[src/rtl/ifq_line_unpacker.sv]
// ---------------------------------------------------------------------------
// ifq_line_unpacker
//
// Reads the instruction fetch queue (IFQ) circular buffer. It takes one
// LENGTH-bit fetch line from the buffer head, then hands its INSTR_W-bit
// words to dispatch in order, one per accepted valid/ready handshake, each
// with its PC. When the last word of a line is accepted and the buffer holds
// another line, that line is captured in the same cycle, so there is no
// bubble between lines. A flush drops the held line and redirects the PC.
// The low PC bits select the first word issued from the next line, so the
// words before a redirect target are skipped.
//
// Optional feature (macro IFQ_STARVE_CNT_EN): adds the starve_cnt output.
// It is a saturating count of cycles in which dispatch was ready but no word
// was offered. Only rst clears it.
//
// Ports:
//   clk            clock, rising-edge active
//   rst            asynchronous active-high reset
//   flush          pipeline flush / redirect pulse (also flushes the buffer)
//   flush_pc       redirect PC, sampled while flush=1 (bits [1:0] ignored)
//   buf_empty      buffer empty flag
//   buf_data_read  buffer head line, valid while buf_empty=0
//   buf_pull       pop strobe; the buffer advances at the next rising edge
//   instr_valid    instr / instr_pc hold a word for dispatch
//   instr_ready    dispatch accepts the offered word this cycle
//   instr          current instruction word
//   instr_pc       PC of instr
//   starve_cnt     (IFQ_STARVE_CNT_EN only) ready-but-starved cycle count
// ---------------------------------------------------------------------------
module ifq_line_unpacker #(
    parameter int          LENGTH   = 128,
    parameter int          INSTR_W  = 32,
    parameter logic [31:0] RESET_PC = 32'h0000_0000
) (
    input  logic               clk,
    input  logic               rst,
    input  logic               flush,
    input  logic [31:0]        flush_pc,
    input  logic               buf_empty,
    input  logic [LENGTH-1:0]  buf_data_read,
    output logic               buf_pull,
    output logic               instr_valid,
    input  logic               instr_ready,
    output logic [INSTR_W-1:0] instr,
    output logic [31:0]        instr_pc
`ifdef IFQ_STARVE_CNT_EN
    ,
    output logic [15:0]        starve_cnt
`endif
);

    localparam int WORDS = LENGTH / INSTR_W;
    localparam int IDX_W = $clog2(WORDS);

    // Word offset of RESET_PC inside a line. Bits [1:0] are the byte offset,
    // so the word index starts at bit 2.
    localparam logic [IDX_W-1:0] RESET_IDX = RESET_PC[IDX_W+1:2];

    typedef enum logic {
        IDLE,
        ACTIVE
    } state_t;

    state_t              state;
    logic [LENGTH-1:0]   line_q;
    logic [IDX_W-1:0]    idx_q;
    logic [31:0]         pc_q;

    logic                fire;
    logic                last;
    logic                load;

    // A redirect target is always word aligned, so the byte-offset bits of
    // flush_pc carry no information.
    logic                unused_flush_bits;
    assign unused_flush_bits = ^flush_pc[1:0];

    // Handshake and line-boundary decode. A new line is taken either when
    // nothing is held, or when the last held word leaves this cycle, so that
    // the next line follows without a gap. A flush blocks the load because
    // the buffer head is about to be discarded along with it.
    always_comb begin
        instr_valid = (state == ACTIVE);
        fire        = instr_valid & instr_ready;
        last        = (idx_q == IDX_W'(WORDS - 1));
        load        = !flush && !buf_empty && ((state == IDLE) || (fire && last));
        buf_pull    = load && !rst;
    end

    // The offered word is a plain mux of the held line by the word index.
    // Word 0 sits in the least significant bits.
    always_comb begin
        instr    = line_q[int'(idx_q) * INSTR_W +: INSTR_W];
        instr_pc = pc_q;
    end

    // Main sequencer. Flush wins over everything: it drops back to IDLE and
    // loads the redirect PC, and its word offset becomes the start index
    // for the next captured line. Otherwise each accepted word advances the
    // PC and the word index. The index wraps to 0 after the last word, which
    // matches the start of a line captured in the same cycle.
    always_ff @(posedge clk or posedge rst) begin
        if (rst) begin
            state  <= IDLE;
            line_q <= '0;
            idx_q  <= RESET_IDX;
            pc_q   <= RESET_PC;
        end else if (flush) begin
            state  <= IDLE;
            pc_q   <= {flush_pc[31:2], 2'b00};
            idx_q  <= flush_pc[IDX_W+1:2];
        end else begin
            if (fire) begin
                pc_q  <= pc_q + 32'd4;
                idx_q <= idx_q + IDX_W'(1);
            end
            if (load) begin
                line_q <= buf_data_read;
                state  <= ACTIVE;
            end else if (fire && last) begin
                state  <= IDLE;
            end
        end
    end

`ifdef IFQ_STARVE_CNT_EN
    // Starvation counter: counts cycles in which dispatch was ready but
    // nothing was offered. It sticks at all-ones, and a flush does not clear
    // it, so it measures the whole run since reset.
    always_ff @(posedge clk or posedge rst) begin
        if (rst) begin
            starve_cnt <= '0;
        end else if (instr_ready && !instr_valid && (starve_cnt != 16'hFFFF)) begin
            starve_cnt <= starve_cnt + 16'd1;
        end
    end
`else
    // Without the starvation counter there is no extra state to keep.
`endif

endmodule
[config.mk]
export PLATFORM = ihp-sg13g2
export DESIGN_NAME = ifq_line_unpacker
export DESIGN_NICKNAME = d
export VERILOG_FILES = /design/src/rtl/ifq_line_unpacker.sv
export SDC_FILE = /design/constraint.sdc
export NUM_CORES = 1
export LEC_CHECK = 0
export ABC_AREA = 1
export BUFFER_PORTS_ARGS = -buffer_cell sg13g2_buf_4
export CAP_MARGIN = 10
export CORE_ASPECT_RATIO = 0.75
export CORE_MARGIN = 25
export CORE_UTILIZATION = 29
export CTS_CLUSTER_SIZE = 6
export DETAILED_ROUTE_END_ITERATION = 10
export PLACE_DENSITY = 0.56
export SLEW_MARGIN = 20
export SYNTH_ARGS = -nofsm -noshare
export SYNTH_HDL_FRONTEND = slang
export SYNTH_SLANG_ARGS = --single-unit
[constraint.sdc]
create_clock -name clk -period 8.2 [get_ports clk]
set_input_delay 1.64 -clock clk [delete_from_list [all_inputs] [get_ports clk]]
set_output_delay 1.64 -clock clk [all_outputs]
set_load 0.01 [all_outputs]
==> results of run 1 <==
## worst max path at each step
stage / start / to / slack [ns] / depth (start not counted)
2_1_floorplan: rst / idx_q[0] / 3.61 / 1
3_3_place_gp: instr_ready / buf_pull / 3.85 / 6
3_5_place_dp: instr_ready / buf_pull / 3.86 / 6
4_1_cts: instr_ready / buf_pull / 3.85 / 6
5_1_grt: instr_ready / buf_pull / 3.75 / 6
6_report: instr_ready / buf_pull / 3.96 / 6
## metal layers
layer	vias to the layer above	GRT usage	wire length (um)
Metal5	-	0	0
Metal4	0	0	40
Metal3	10	0.1205	17660
Metal2	2570	0.1376	16520
Metal1	3014	-	-
## stage by stage
stage	power [mW]	setup WS (ns)	hold slack, ns	utilization
3_5_place_dp	1.637	3.856	0.3077	0.3773
3_3_place_gp	1.635	3.855	0.3070	0.3773
2_1_floorplan	1.460	3.612	0.2963	-
4_1_cts	2.488	3.850	0.3143	0.4110
6_report	2.466	3.958	0.3118	0.4110
5_1_grt	2.563	3.754	0.3227	0.4110
## layout make-up
type	instances	area, um2
multi-input combinational	402	4997
timing repair buffer	308	3876
tie	2	14.52
clock inverter	1	5.443
fill	2662	26370
clock buffer	49	1504
sequential	161	7887
inverter	21	114.3
## power by group through the flow
| stage | Clock, mW | Sequential, mW | Combinational, mW |
|---|---|---|---|
| after floorplan | 0 | 1.28 | 0.180 |
| after CTS | 0.855 | 1.28 | 0.355 |
| after detailed placement | 0 | 1.28 | 0.352 |
| after global routing | 0.892 | 1.29 | 0.383 |
| after global placement | 0 | 1.28 | 0.351 |
| final | 0.844 | 1.28 | 0.346 |
## state kept, by name, indices dropped and copies added, names as in the netlist
register	count
idx_q	2
instr_pc	30
instr_valid	1
line_q	128
## critical path: cells and delay by family
family	cells	cell delay, ns
buf+inv	2	0.20
compound gates	1	0.13
simple gates	3	0.62
## logic make-up after synthesis
logic type | after synthesis | share of synthesized area
flip-flops | 161 | 0.5920
AO/OA/AOI/OAI | 160 | 0.1174
buffers and inverters | 64 | 0.03255
XOR/XNOR | 12 | 0.01307
multiplexers | 128 | 0.1743
other | 1 | 0.0005448
AND/OR/NAND/NOR | 102 | 0.07014
## placed cells by master, fill, tap and decap left out, types with 2 or more instances in the layout
cell and n:
sg13g2_nand3_1 10, sg13g2_buf_4 226, sg13g2_tielo 2, sg13g2_nor3_2 5, sg13g2_buf_8 33, sg13g2_xnor2_1 9, sg13g2_inv_1 22, sg13g2_a22oi_1 60
sg13g2_dfrbpq_1 161, sg13g2_buf_16 16, sg13g2_nand4_1 5, sg13g2_o21ai_1 91, sg13g2_buf_1 82, sg13g2_a21oi_1 8, sg13g2_xor2_1 3, sg13g2_nand2b_1 38
sg13g2_nand2_1 25, sg13g2_mux2_1 128, sg13g2_nor2_1 10, sg13g2_nand3b_1 4
==> summary.md, run 1 <==
| Metric | Value |
|---|---|
| Internal power contribution | `2.004 mW` |
| Prevailing post-synth register cell | `sg13g2_dfrbpq_1` |
| Design Area, Final | `18400 um2` |
| Layout overhead on the synthesized area | `38.07%` |
| Resized cells post-CTS | `0` |
| Clock Path Buffers | `3` |
| Router iterations before antenna repair | `4` |
| Outcome | `complete, but fails checks` |
| Placeable core area | `44760 um2` |
| Data required time of the worst path | `6.56 ns` |
| Violated checks | `fanout limit` |
| Number of instances in the synthesized netlist | `628` |
| Cell occurring most often along the worst timing path | `sg13g2_buf_4` |
| Clock period minus worst slack | `4.242 ns` |
| Reg-to-reg critical path endpoint | `instr_pc[31]` |
| Endpoints failing setup | `0` |
| Origin of the worst min-delay path | `line_q[25]` |
| Combinational fraction of design power | `0.140` |
| Mean post-synth cell area | `21.22 um2` |
| Cell area after synthesis | `13320 um2` |
| Remaining antenna violation count | `0` |
| Post-DP Area | `16890 um2` |
| Number of CTS-inserted buffers | `49` |
| Fin cells | `944` |
| R2r setup slk | `5.01 ns` |
| Start-to-end type of the worst setup path | `input pin to output pin` |
| Port Buffers | `226` |
| Peak supply drop | `0.001966 V` |
| Total power density per cell area | `134.1 nW/um2` |
| Leakage | `1808 nW` |
| All-layer global routing usage | `0.06422` |
| Number of remaining DRC errors | `0` |
| Sum of net half-perimeters after detailed placement | `27670 um` |
| Final nets | `1110` |
| Count of clock tree sinks | `161` |
| CTS hold repair buffers | `0` |
| Vias in the first global route | `6511` |
| Post-route fraction of the period consumed by the critical path | `0.5174` |
| Clock tree from TritonCTS | `done` |
| Most numerous cell in the Yosys netlist | `sg13g2_dfrbpq_1` |
| Max stage delay cell, worst path | `sg13g2_nand3b_1` |
| Number of placement rows | `48` |
| Inst Count DP | `894` |
| #FFs+latches synth | `161` |
| Arrival time of data at the critical path endpoint | `2.60 ns` |
| Placer Congestion | `0.5696` |
| CTS root buffer | `sg13g2_buf_8` |
| Clock latency of the later-clocked register in the worst-skew pair | `0.37 ns` |
| End of the worst hold path | `line_q[25]` |
| Fmax achieved | `0.2357 GHz` |
| Number of violations of the max-capacitance limit | `0` |
| Clock transition at the registers of the reported paths | `0.03 ns` |
| Number of max-fanout violations in the final report | `1` |
| Max Slew Vio Count | `0` |
| Effective utilization at floorplan | `0.2977` |
| Top cell type's share of synthesized area | `0.5920` |
| # diodes | `0` |
| Share of power burned in the clock network | `0.342` |
| # Post-CTS Setup Buffers | `0` |
| Initial drt markers | `169` |
| Top-level I/O count | `231` |
| Total number of yosys warnings | `1` |
| Unrepaired setup endpoints after global routing | `false` |
| Kind of path behind the tightest hold check | `register to register` |
| First-pass GRT wire length | `50270 um` |
| Startpoint types | `input pin` |
| Switching power | `461.1 uW` |
| Number of distinct standard cells referenced by the synthesized netlist | `24` |
| Routed WL | `34220 um` |
| Total via count after detailed routing | `5594` |
| Transition time at the pin with the least slew margin | `0.4425 ns` |
| Post-route clock skew | `0.006917 ns` |
| Switching fraction of total power | `0.1869` |
| Largest fanout of any net on the critical path | `5` |
| Die Area | `70100 um2` |
| Overflow left after global routing | `0` |
| Worst Hold Depth | `1` |
| Worst R2R Start | `instr_pc[2]` |
| Relative slew slack | `0.8235` |
| Register share of total power | `0.518` |
| Die Y-Extent | `235.6 um` |
| Chip width | `297.5 um` |
| Routed length per placed instance | `36.25 um` |
| Final hold vios | `0` |
| Vias per inst | `5.926` |
| List of most frequent post-synthesis cells | `sg13g2_dfrbpq_1, sg13g2_mux2_1, sg13g2_o21ai_1` |
| Critical path cell sequence | `buf_4 -> nand2_1 -> o21ai_1 -> nand3b_1 -> nor2_1 -> buf_4` |
| Sequential share of the synthesized area | `0.5920` |
| Number of antenna violations at the first check in global routing | `0` |
| Fraction of final layout cells with drive strength greater than 1 | `0.2998` |
| Cell taking the most area after synthesis | `sg13g2_dfrbpq_1` |
| CP endpoint kind | `output pin` |
| Final sum of negative setup slack | `0 ns` |
| Top cells by area in the synthesized netlist | `sg13g2_dfrbpq_1, sg13g2_mux2_1, sg13g2_o21ai_1` |
| Number of well-tap cells placed | `0` |
| Pin count of the biggest net entering global routing | `17` |
| Delay of the slowest cell on the worst path | `0.40 ns` |
| CTS HTree Levels | `5` |
| R2R cell count | `14` |
Note: power is estimated with default switching activity, not from simulation.
==> run 2: changes to the inputs <==
Clock period 8.2 ns to 4.4 ns, I/O delays scaled along.
==> run 2 against run 1 <==
  * The run still ends with fanout limit unresolved
  * Global-route usage grew 0.068 points
  * Sequential share of layout area barely moved
  * Critical path depth rose by 8
  * Clock skew down 0.0025 ns
  * Hold slack worse by 0.00069 ns
  * Final area about the same
  * Die area did not move
  * Non-clock buffer count increased by 1
==> summary.md, run 2 (synthesis results as in run 1) <==
| Metric | Value |
|---|---|
| Top-level I/O count | `231 (unchanged)` |
| Worst-case setup slack after placement | `1.286 ns (-2.570 ns)` |
| Remaining antenna violation count | `0 (unchanged)` |
| Timing startpoint of the critical path | `instr_pc[3]` |
| DR WL Metal3 | `17640 um (-0.11%)` |
| Sum of net half-perimeters after detailed placement | `27790 um (+0.42%)` |
| Vias in the first global route | `6407 (-1.6%)` |
| Clock period minus worst slack | `3.092 ns` |
| Routed WL | `34590 um (+1.1%)` |
| Clock tree from TritonCTS | `done` |
| Number of well-tap cells placed | `0 (unchanged)` |
| Number of flip-flops in the largest register | `128 (unchanged)` |
| Post-route worst hold slack | `0.3111 ns (-0.0006930 ns)` |
| CP endpoint kind | `register` |
| Most common cell after layout, fill and taps aside | `sg13g2_buf_4` |
| Worst Hold Depth | `1 (unchanged)` |
| R2R cell count | `14 (unchanged)` |
| Arrival time of data at the critical path endpoint | `3.34 ns (+0.74 ns)` |
| Number of placement rows | `48 (unchanged)` |
| Highest Signal Layer | `Metal5` |
| Final sum of negative setup slack | `0 ns (unchanged)` |
| CTS root buffer | `sg13g2_buf_8` |
| CTS HTree Levels | `5 (unchanged)` |
| Max Slew Vio Count | `0 (unchanged)` |
| Vias per inst | `5.937 (+0.18%)` |
| Port Buffers | `226 (unchanged)` |
| Placer Congestion | `0.5715 (+0.33%)` |
| Kind of path behind the tightest hold check | `register to register` |
| Total of fill cells in the finished design | `2685 (+0.86%)` |
| Leakage | `1805 nW (-0.15%)` |
| Post-route fraction of the period consumed by the critical path | `0.7026` |
| Final nets | `1111 (+0.090%)` |
| Die Y-Extent | `235.6 um (unchanged)` |
| Largest fanout of any net on the critical path | `6 (+1)` |
| # diodes | `0 (unchanged)` |
| Fraction of final layout cells with drive strength greater than 1 | `0.2995 (-0.0003172)` |
| Effective utilization at floorplan | `0.2977 (unchanged)` |
| # Post-CTS Setup Buffers | `0 (unchanged)` |
| All-layer global routing usage | `0.06490 (+0.0006790)` |
| Final hold vios | `0 (unchanged)` |
| Count of clock tree sinks | `161 (unchanged)` |
| Post-route clock skew | `0.004385 ns (-0.002532 ns)` |
| Startpoint types | `register` |
| Unrepaired setup endpoints after global routing | `false` |
| Final setup slack of the worst path | `1.308 ns (-2.649 ns)` |
| Total via count after detailed routing | `5610 (+0.29%)` |
| Pin count of the biggest net entering global routing | `17 (unchanged)` |
| Origin of the worst min-delay path | `line_q[25]` |
| Relative slew slack | `0.8586 (+0.03505)` |
| CTS hold repair buffers | `0 (unchanged)` |
| Placeable core area | `44760 um2 (unchanged)` |
| Chip width | `297.5 um (unchanged)` |
| Number of CTS-inserted buffers | `49 (unchanged)` |
| Start-to-end type of the worst setup path | `register to register` |
| Total power density per cell area | `249.8 nW/um2 (+86%)` |
| Data required time of the worst path | `4.65 ns (-1.91 ns)` |
| Outcome | `complete, but fails checks` |
| Fraction of the core area covered by cells at the end of the flow | `0.4112 (about the same)` |
| Worst R2R Start | `instr_pc[3]` |
| Number of max-fanout violations in the final report | `1 (unchanged)` |
| Overflow left after global routing | `0 (unchanged)` |
| Transition time at the pin with the least slew margin | `0.3546 ns (-0.08787 ns)` |
| Number of violations of the max-capacitance limit | `0 (unchanged)` |
| Number of antenna violations at the first check in global routing | `0 (unchanged)` |
| Clock Path Buffers | `3 (unchanged)` |
| Die Area | `70100 um2 (unchanged)` |
| Overall power of the completed layout | `4.597 mW (+86%)` |
| Sum of Metal4 wire segment lengths after detailed routing | `62 um (+55%)` |
| Router iterations before antenna repair | `4 (unchanged)` |
| First-pass GRT wire length | `50480 um (+0.42%)` |
| Clock transition at the registers of the reported paths | `0.03 ns (about the same)` |
| Routed length per placed instance | `36.60 um (+0.96%)` |
| Endpoints failing setup | `0 (unchanged)` |
| Resized cells post-CTS | `0 (unchanged)` |
| Fmax achieved | `0.3235 GHz` |
| Peak supply drop | `0.009051 V (+360%)` |
| Layout overhead on the synthesized area | `38.13% (about the same)` |
| Routed length on Metal2 | `16880 um (+2.2%)` |
| Violated checks | `fanout limit` |
| Most flops, register | `line_q` |
| Initial drt markers | `165 (-2.4%)` |
| Number of remaining DRC errors | `0 (unchanged)` |
| Clock latency of the later-clocked register in the worst-skew pair | `0.37 ns (about the same)` |
| Commonest non-fill, non-tap cells in the layout | `sg13g2_buf_4, sg13g2_dfrbpq_1, sg13g2_mux2_1, sg13g2_o21ai_1, sg13g2_buf_1` |
==> run 2: cell types whose count changed in the layout (fill, tap and decap cells not counted), sizes merged <==
cell | before | now
buf | 357 | 358
==> run 2: where the power goes <==
group          switching [mW]  internal [mW]
registers              0.0968           2.28
clock network           0.492           1.08
logic                   0.272          0.375
total                   0.861           3.73
==> run 2: metrics by stage <==
step	cell area (um2)	cells
after global placement	16900	895
after global routing	18410	945
after detailed placement	16900	895
after floorplan	13330	629
final	18410	945
after CTS	18410	945
==> run 2: layer usage <==
layer / vias up / track usage
Metal2: 2563 / 0.1413
Metal4: 2 / 0
Metal1: 3024 / -
Metal3: 21 / 0.1200
Metal5: - / 0
==> run 2: path summary, 6_finish.rpt <==
path	end	slack, ns
max	instr_pc[31]	1.31
max reg2reg	instr_pc[31]	1.31
max in group asynchronous	instr_pc[15]	2.41
min reg2reg	line_q[25]	0.31
min in group asynchronous	line_q[15]	0.89
min	line_q[25]	0.31
==> run 2: area by class of cell <==
type,count,area (um2),share of cell area
clock buffer,49,1504,0.08172
clock inverter,1,5.443,0.0002957
inverter,21,114.3,0.006211
multi-input combinational,402,4997,0.2715
sequential,161,7887,0.4285
tie,2,14.52,0.0007886
timing repair buffer,309,3883,0.2110
==> run 2: worst max-delay path, stage by stage, from the launching register on <==
cell and delay (ns):
sg13g2_dfrbpq_1 0.24, sg13g2_nand3_1 0.21, sg13g2_nor3_2 0.18, sg13g2_nand4_1 0.25, sg13g2_nor3_2 0.21, sg13g2_nand4_1 0.31, sg13g2_nor3_2 0.22, sg13g2_nand4_1 0.29
sg13g2_nor3_2 0.20, sg13g2_nand4_1 0.27, sg13g2_nor3_2 0.26, sg13g2_nand3_1 0.17, sg13g2_nand2b_2 0.05, sg13g2_nand3_1 0.07, sg13g2_nand2_1 0.04
==> run 3: changes to the inputs <==
Clock period 4.4 ns to 3.2 ns, I/O delays scaled along.
==> run 3 against run 2 <==
  * The flow still finishes with violations (fanout limit)
  * Wire length is 1.4% higher
  * Total power grew 38%
  * Fmax increased by 7.7%
  * Sequential power increased by 37%
  * Sequential cell count did not move
  * Largest power group unchanged
==> summary.md, run 3 (synthesis results as in run 1) <==
| Metric | Value |
|---|---|
| Outcome | `complete, but fails checks` |
| Violated checks | `fanout limit` |
| Register share of total power | `0.516 (about the same)` |
| Number of remaining DRC errors | `0 (unchanged)` |
| Switching fraction of total power | `0.1887 (+0.001404)` |
| Number of violations of the max-capacitance limit | `0 (unchanged)` |
| Share of power burned in the clock network | `0.342 (about the same)` |
| CTS root buffer | `sg13g2_buf_8` |
| Vias per inst | `5.989 (+0.89%)` |
| Clock Path Buffers | `3 (unchanged)` |
| Top-level I/O count | `231 (unchanged)` |
| Final nets | `1115 (+0.36%)` |
| Number of well-tap cells placed | `0 (unchanged)` |
| Leakage | `1804 nW (about the same)` |
| CTS hold repair buffers | `0 (unchanged)` |
| Arrival time of data at the critical path endpoint | `3.12 ns (-0.22 ns)` |
| Fmax achieved | `0.3483 GHz (+7.7%)` |
| Internal power contribution | `5.135 mW (+38%)` |
| Max Slew Vio Count | `0 (unchanged)` |
| Clock latency of the later-clocked register in the worst-skew pair | `0.37 ns (about the same)` |
| Pin count of the biggest net entering global routing | `17 (unchanged)` |
| Routed WL | `35060 um (+1.4%)` |
| Largest fanout of any net on the critical path | `6 (unchanged)` |
| Remaining antenna violation count | `0 (unchanged)` |
| Number of placement rows | `48 (unchanged)` |
| Most common cell after layout, fill and taps aside | `sg13g2_buf_4` |
| CTS HTree Levels | `5 (unchanged)` |
| Port Buffers | `226 (unchanged)` |
| Total power density per cell area | `343.0 nW/um2 (+37%)` |
| Final hold vios | `0 (unchanged)` |
| Number of flip-flops in the largest register | `128 (unchanged)` |
| Relative slew slack | `0.8003 (-0.05824)` |
| Number of CTS-inserted buffers | `49 (unchanged)` |
| Transition time at the pin with the least slew margin | `0.5006 ns (+0.1460 ns)` |
| Clock tree from TritonCTS | `done` |
| First-pass GRT wire length | `51170 um (+1.4%)` |
| Data required time of the worst path | `3.45 ns (-1.20 ns)` |
| Category of cells accounting for the largest share of critical-path delay | `simple AND/OR/NAND/NOR gates` |
| Clock transition at the registers of the reported paths | `0.03 ns (about the same)` |
| Layout overhead on the synthesized area | `38.52%` |
| Fraction of the core area covered by cells at the end of the flow | `0.4123 (+0.001176)` |
| Delay of the slowest cell on the worst path | `0.30 ns (about the same)` |
| Most flops, register | `line_q` |
| Kind of path behind the tightest hold check | `register to register` |
| Start-to-end type of the worst setup path | `register to register` |
| Router iterations before antenna repair | `4 (unchanged)` |
| Combinational fraction of design power | `0.142 (about the same)` |
| CP endpoint kind | `register` |
| Total of fill cells in the finished design | `2666 (-0.71%)` |
| Endpoints failing setup | `0 (unchanged)` |
| Switching power | `1.195 mW (+39%)` |
| Number of max-fanout violations in the final report | `1 (unchanged)` |
| Count of clock tree sinks | `161 (unchanged)` |
| # diodes | `0 (unchanged)` |
| Count of buffering cells on the critical path with inverters included | `1 (+1)` |
| Total via count after detailed routing | `5684 (+1.3%)` |
| Fraction of final layout cells with drive strength greater than 1 | `0.3035 (+0.004006)` |
| Post-route fraction of the period consumed by the critical path | `0.8971 (+0.1945)` |
| Initial drt markers | `140 (-15%)` |
| Sum of net half-perimeters after detailed placement | `28040 um (+0.90%)` |
| Die Y-Extent | `235.6 um (unchanged)` |
| Clock period minus worst slack | `2.871 ns (-0.2207 ns)` |
| Vias in the first global route | `6519 (+1.7%)` |
| Effective utilization at floorplan | `0.2977 (unchanged)` |
| Critical path cell sequence | `nand3_1 -> nor3_2 -> nand4_1 -> nor3_2 -> nand4_1 -> nor3_2 -> nand4_1 -> nor3_2 -> nand4_1 -> nor3_2 -> buf_8 -> nand3_1 -> nand2b_2 -> nand3_1 -> nand2_1` |
| Overflow left after global routing | `0 (unchanged)` |
| Startpoint types | `register` |
| Number of antenna violations at the first check in global routing | `0 (unchanged)` |
| Max stage delay cell, worst path | `sg13g2_nand4_1` |
| Placer Congestion | `0.5716 (about the same)` |
| Peak supply drop | `0.003343 V (-63%)` |
| R2r setup slk | `0.33 ns (-0.98 ns)` |
| All-layer global routing usage | `0.06564 (+0.0007469)` |
| Post-route worst hold slack | `0.3115 ns (+0.0003130 ns)` |
| Cell occurring most often along the worst timing path | `sg13g2_nor3_2` |
| Placeable core area | `44760 um2 (unchanged)` |
| Chip width | `297.5 um (unchanged)` |
| Die Area | `70100 um2 (unchanged)` |
| Routed length per placed instance | `36.95 um (+0.94%)` |
| Commonest non-fill, non-tap cells in the layout | `sg13g2_buf_4, sg13g2_dfrbpq_1, sg13g2_mux2_1, sg13g2_o21ai_1, sg13g2_buf_1` |
| Post-route clock skew | `0.005439 ns (+0.001055 ns)` |
-- run 3: cell types whose count changed in the layout (fill, tap and decap cells not counted), sizes merged --
cell  change
buf       +4
-- run 3: worst paths after layout --
kind,from,end,cells after the start
min in group asynchronous,rst,line_q[110],3
max in group asynchronous,rst,line_q[59],5
worst max register to register,instr_pc[2],instr_pc[31],15
worst min-delay path,line_q[0],line_q[0],1
worst max-delay path,instr_pc[2],instr_pc[31],15
worst min register to register,line_q[0],line_q[0],1
-- run 3: metrics by stage --
| step | TNS (ns) | cell area (um2) | worst slack, ns | instances | total power, mW |
|---|---|---|---|---|---|
| 2_1_floorplan | 0 | 13330 | 0.6944 | 629 | 3.724 |
| 3_3_place_gp | 0 | 16910 | 0.3888 | 896 | 4.200 |
| 3_5_place_dp | 0 | 16910 | 0.2597 | 896 | 4.203 |
| 4_1_cts | 0 | 18420 | 0.2357 | 946 | 6.390 |
| 5_1_grt | -0.02101 | 18460 | -0.01201 | 949 | 6.580 |
| 6_report | 0 | 18460 | 0.3291 | 949 | 6.331 |
-- run 3: repair_timing --
action,4_1_cts,5_1_grt
setup endpoints to repair,0,6
resized for setup,0,0
setup buffers,0,3
-- run 3: layout make-up --
cell class,instances,area (um2),share of cell area
Clock inverter,1,5.443,0.0002949
Sequential cell,161,7887,0.4273
Timing Repair Buffer,313,3934,0.2131
Clock buffer,49,1504,0.08149
Tie cell,2,14.52,0.0007864
Multi-Input combinational cell,402,4997,0.2707
Inverter,21,116.1,0.006291
-- run 3: layer usage --
layer	track usage	routed length, um	vias to the layer above
Metal1	-	-	3030
Metal2	0.1379	16580	2644
Metal3	0.1253	18450	8
Metal4	0	25	2
Metal5	0	1	-
-- run 3: power groups by stage --
stage / logic (mW) / registers (mW) / clock network [mW]
2_1_floorplan: 0.462 / 3.26 / 0
3_3_place_gp: 0.915 / 3.28 / 0
3_5_place_dp: 0.917 / 3.29 / 0
4_1_cts: 0.923 / 3.27 / 2.20
5_1_grt: 0.998 / 3.30 / 2.29
6_report: 0.901 / 3.26 / 2.17
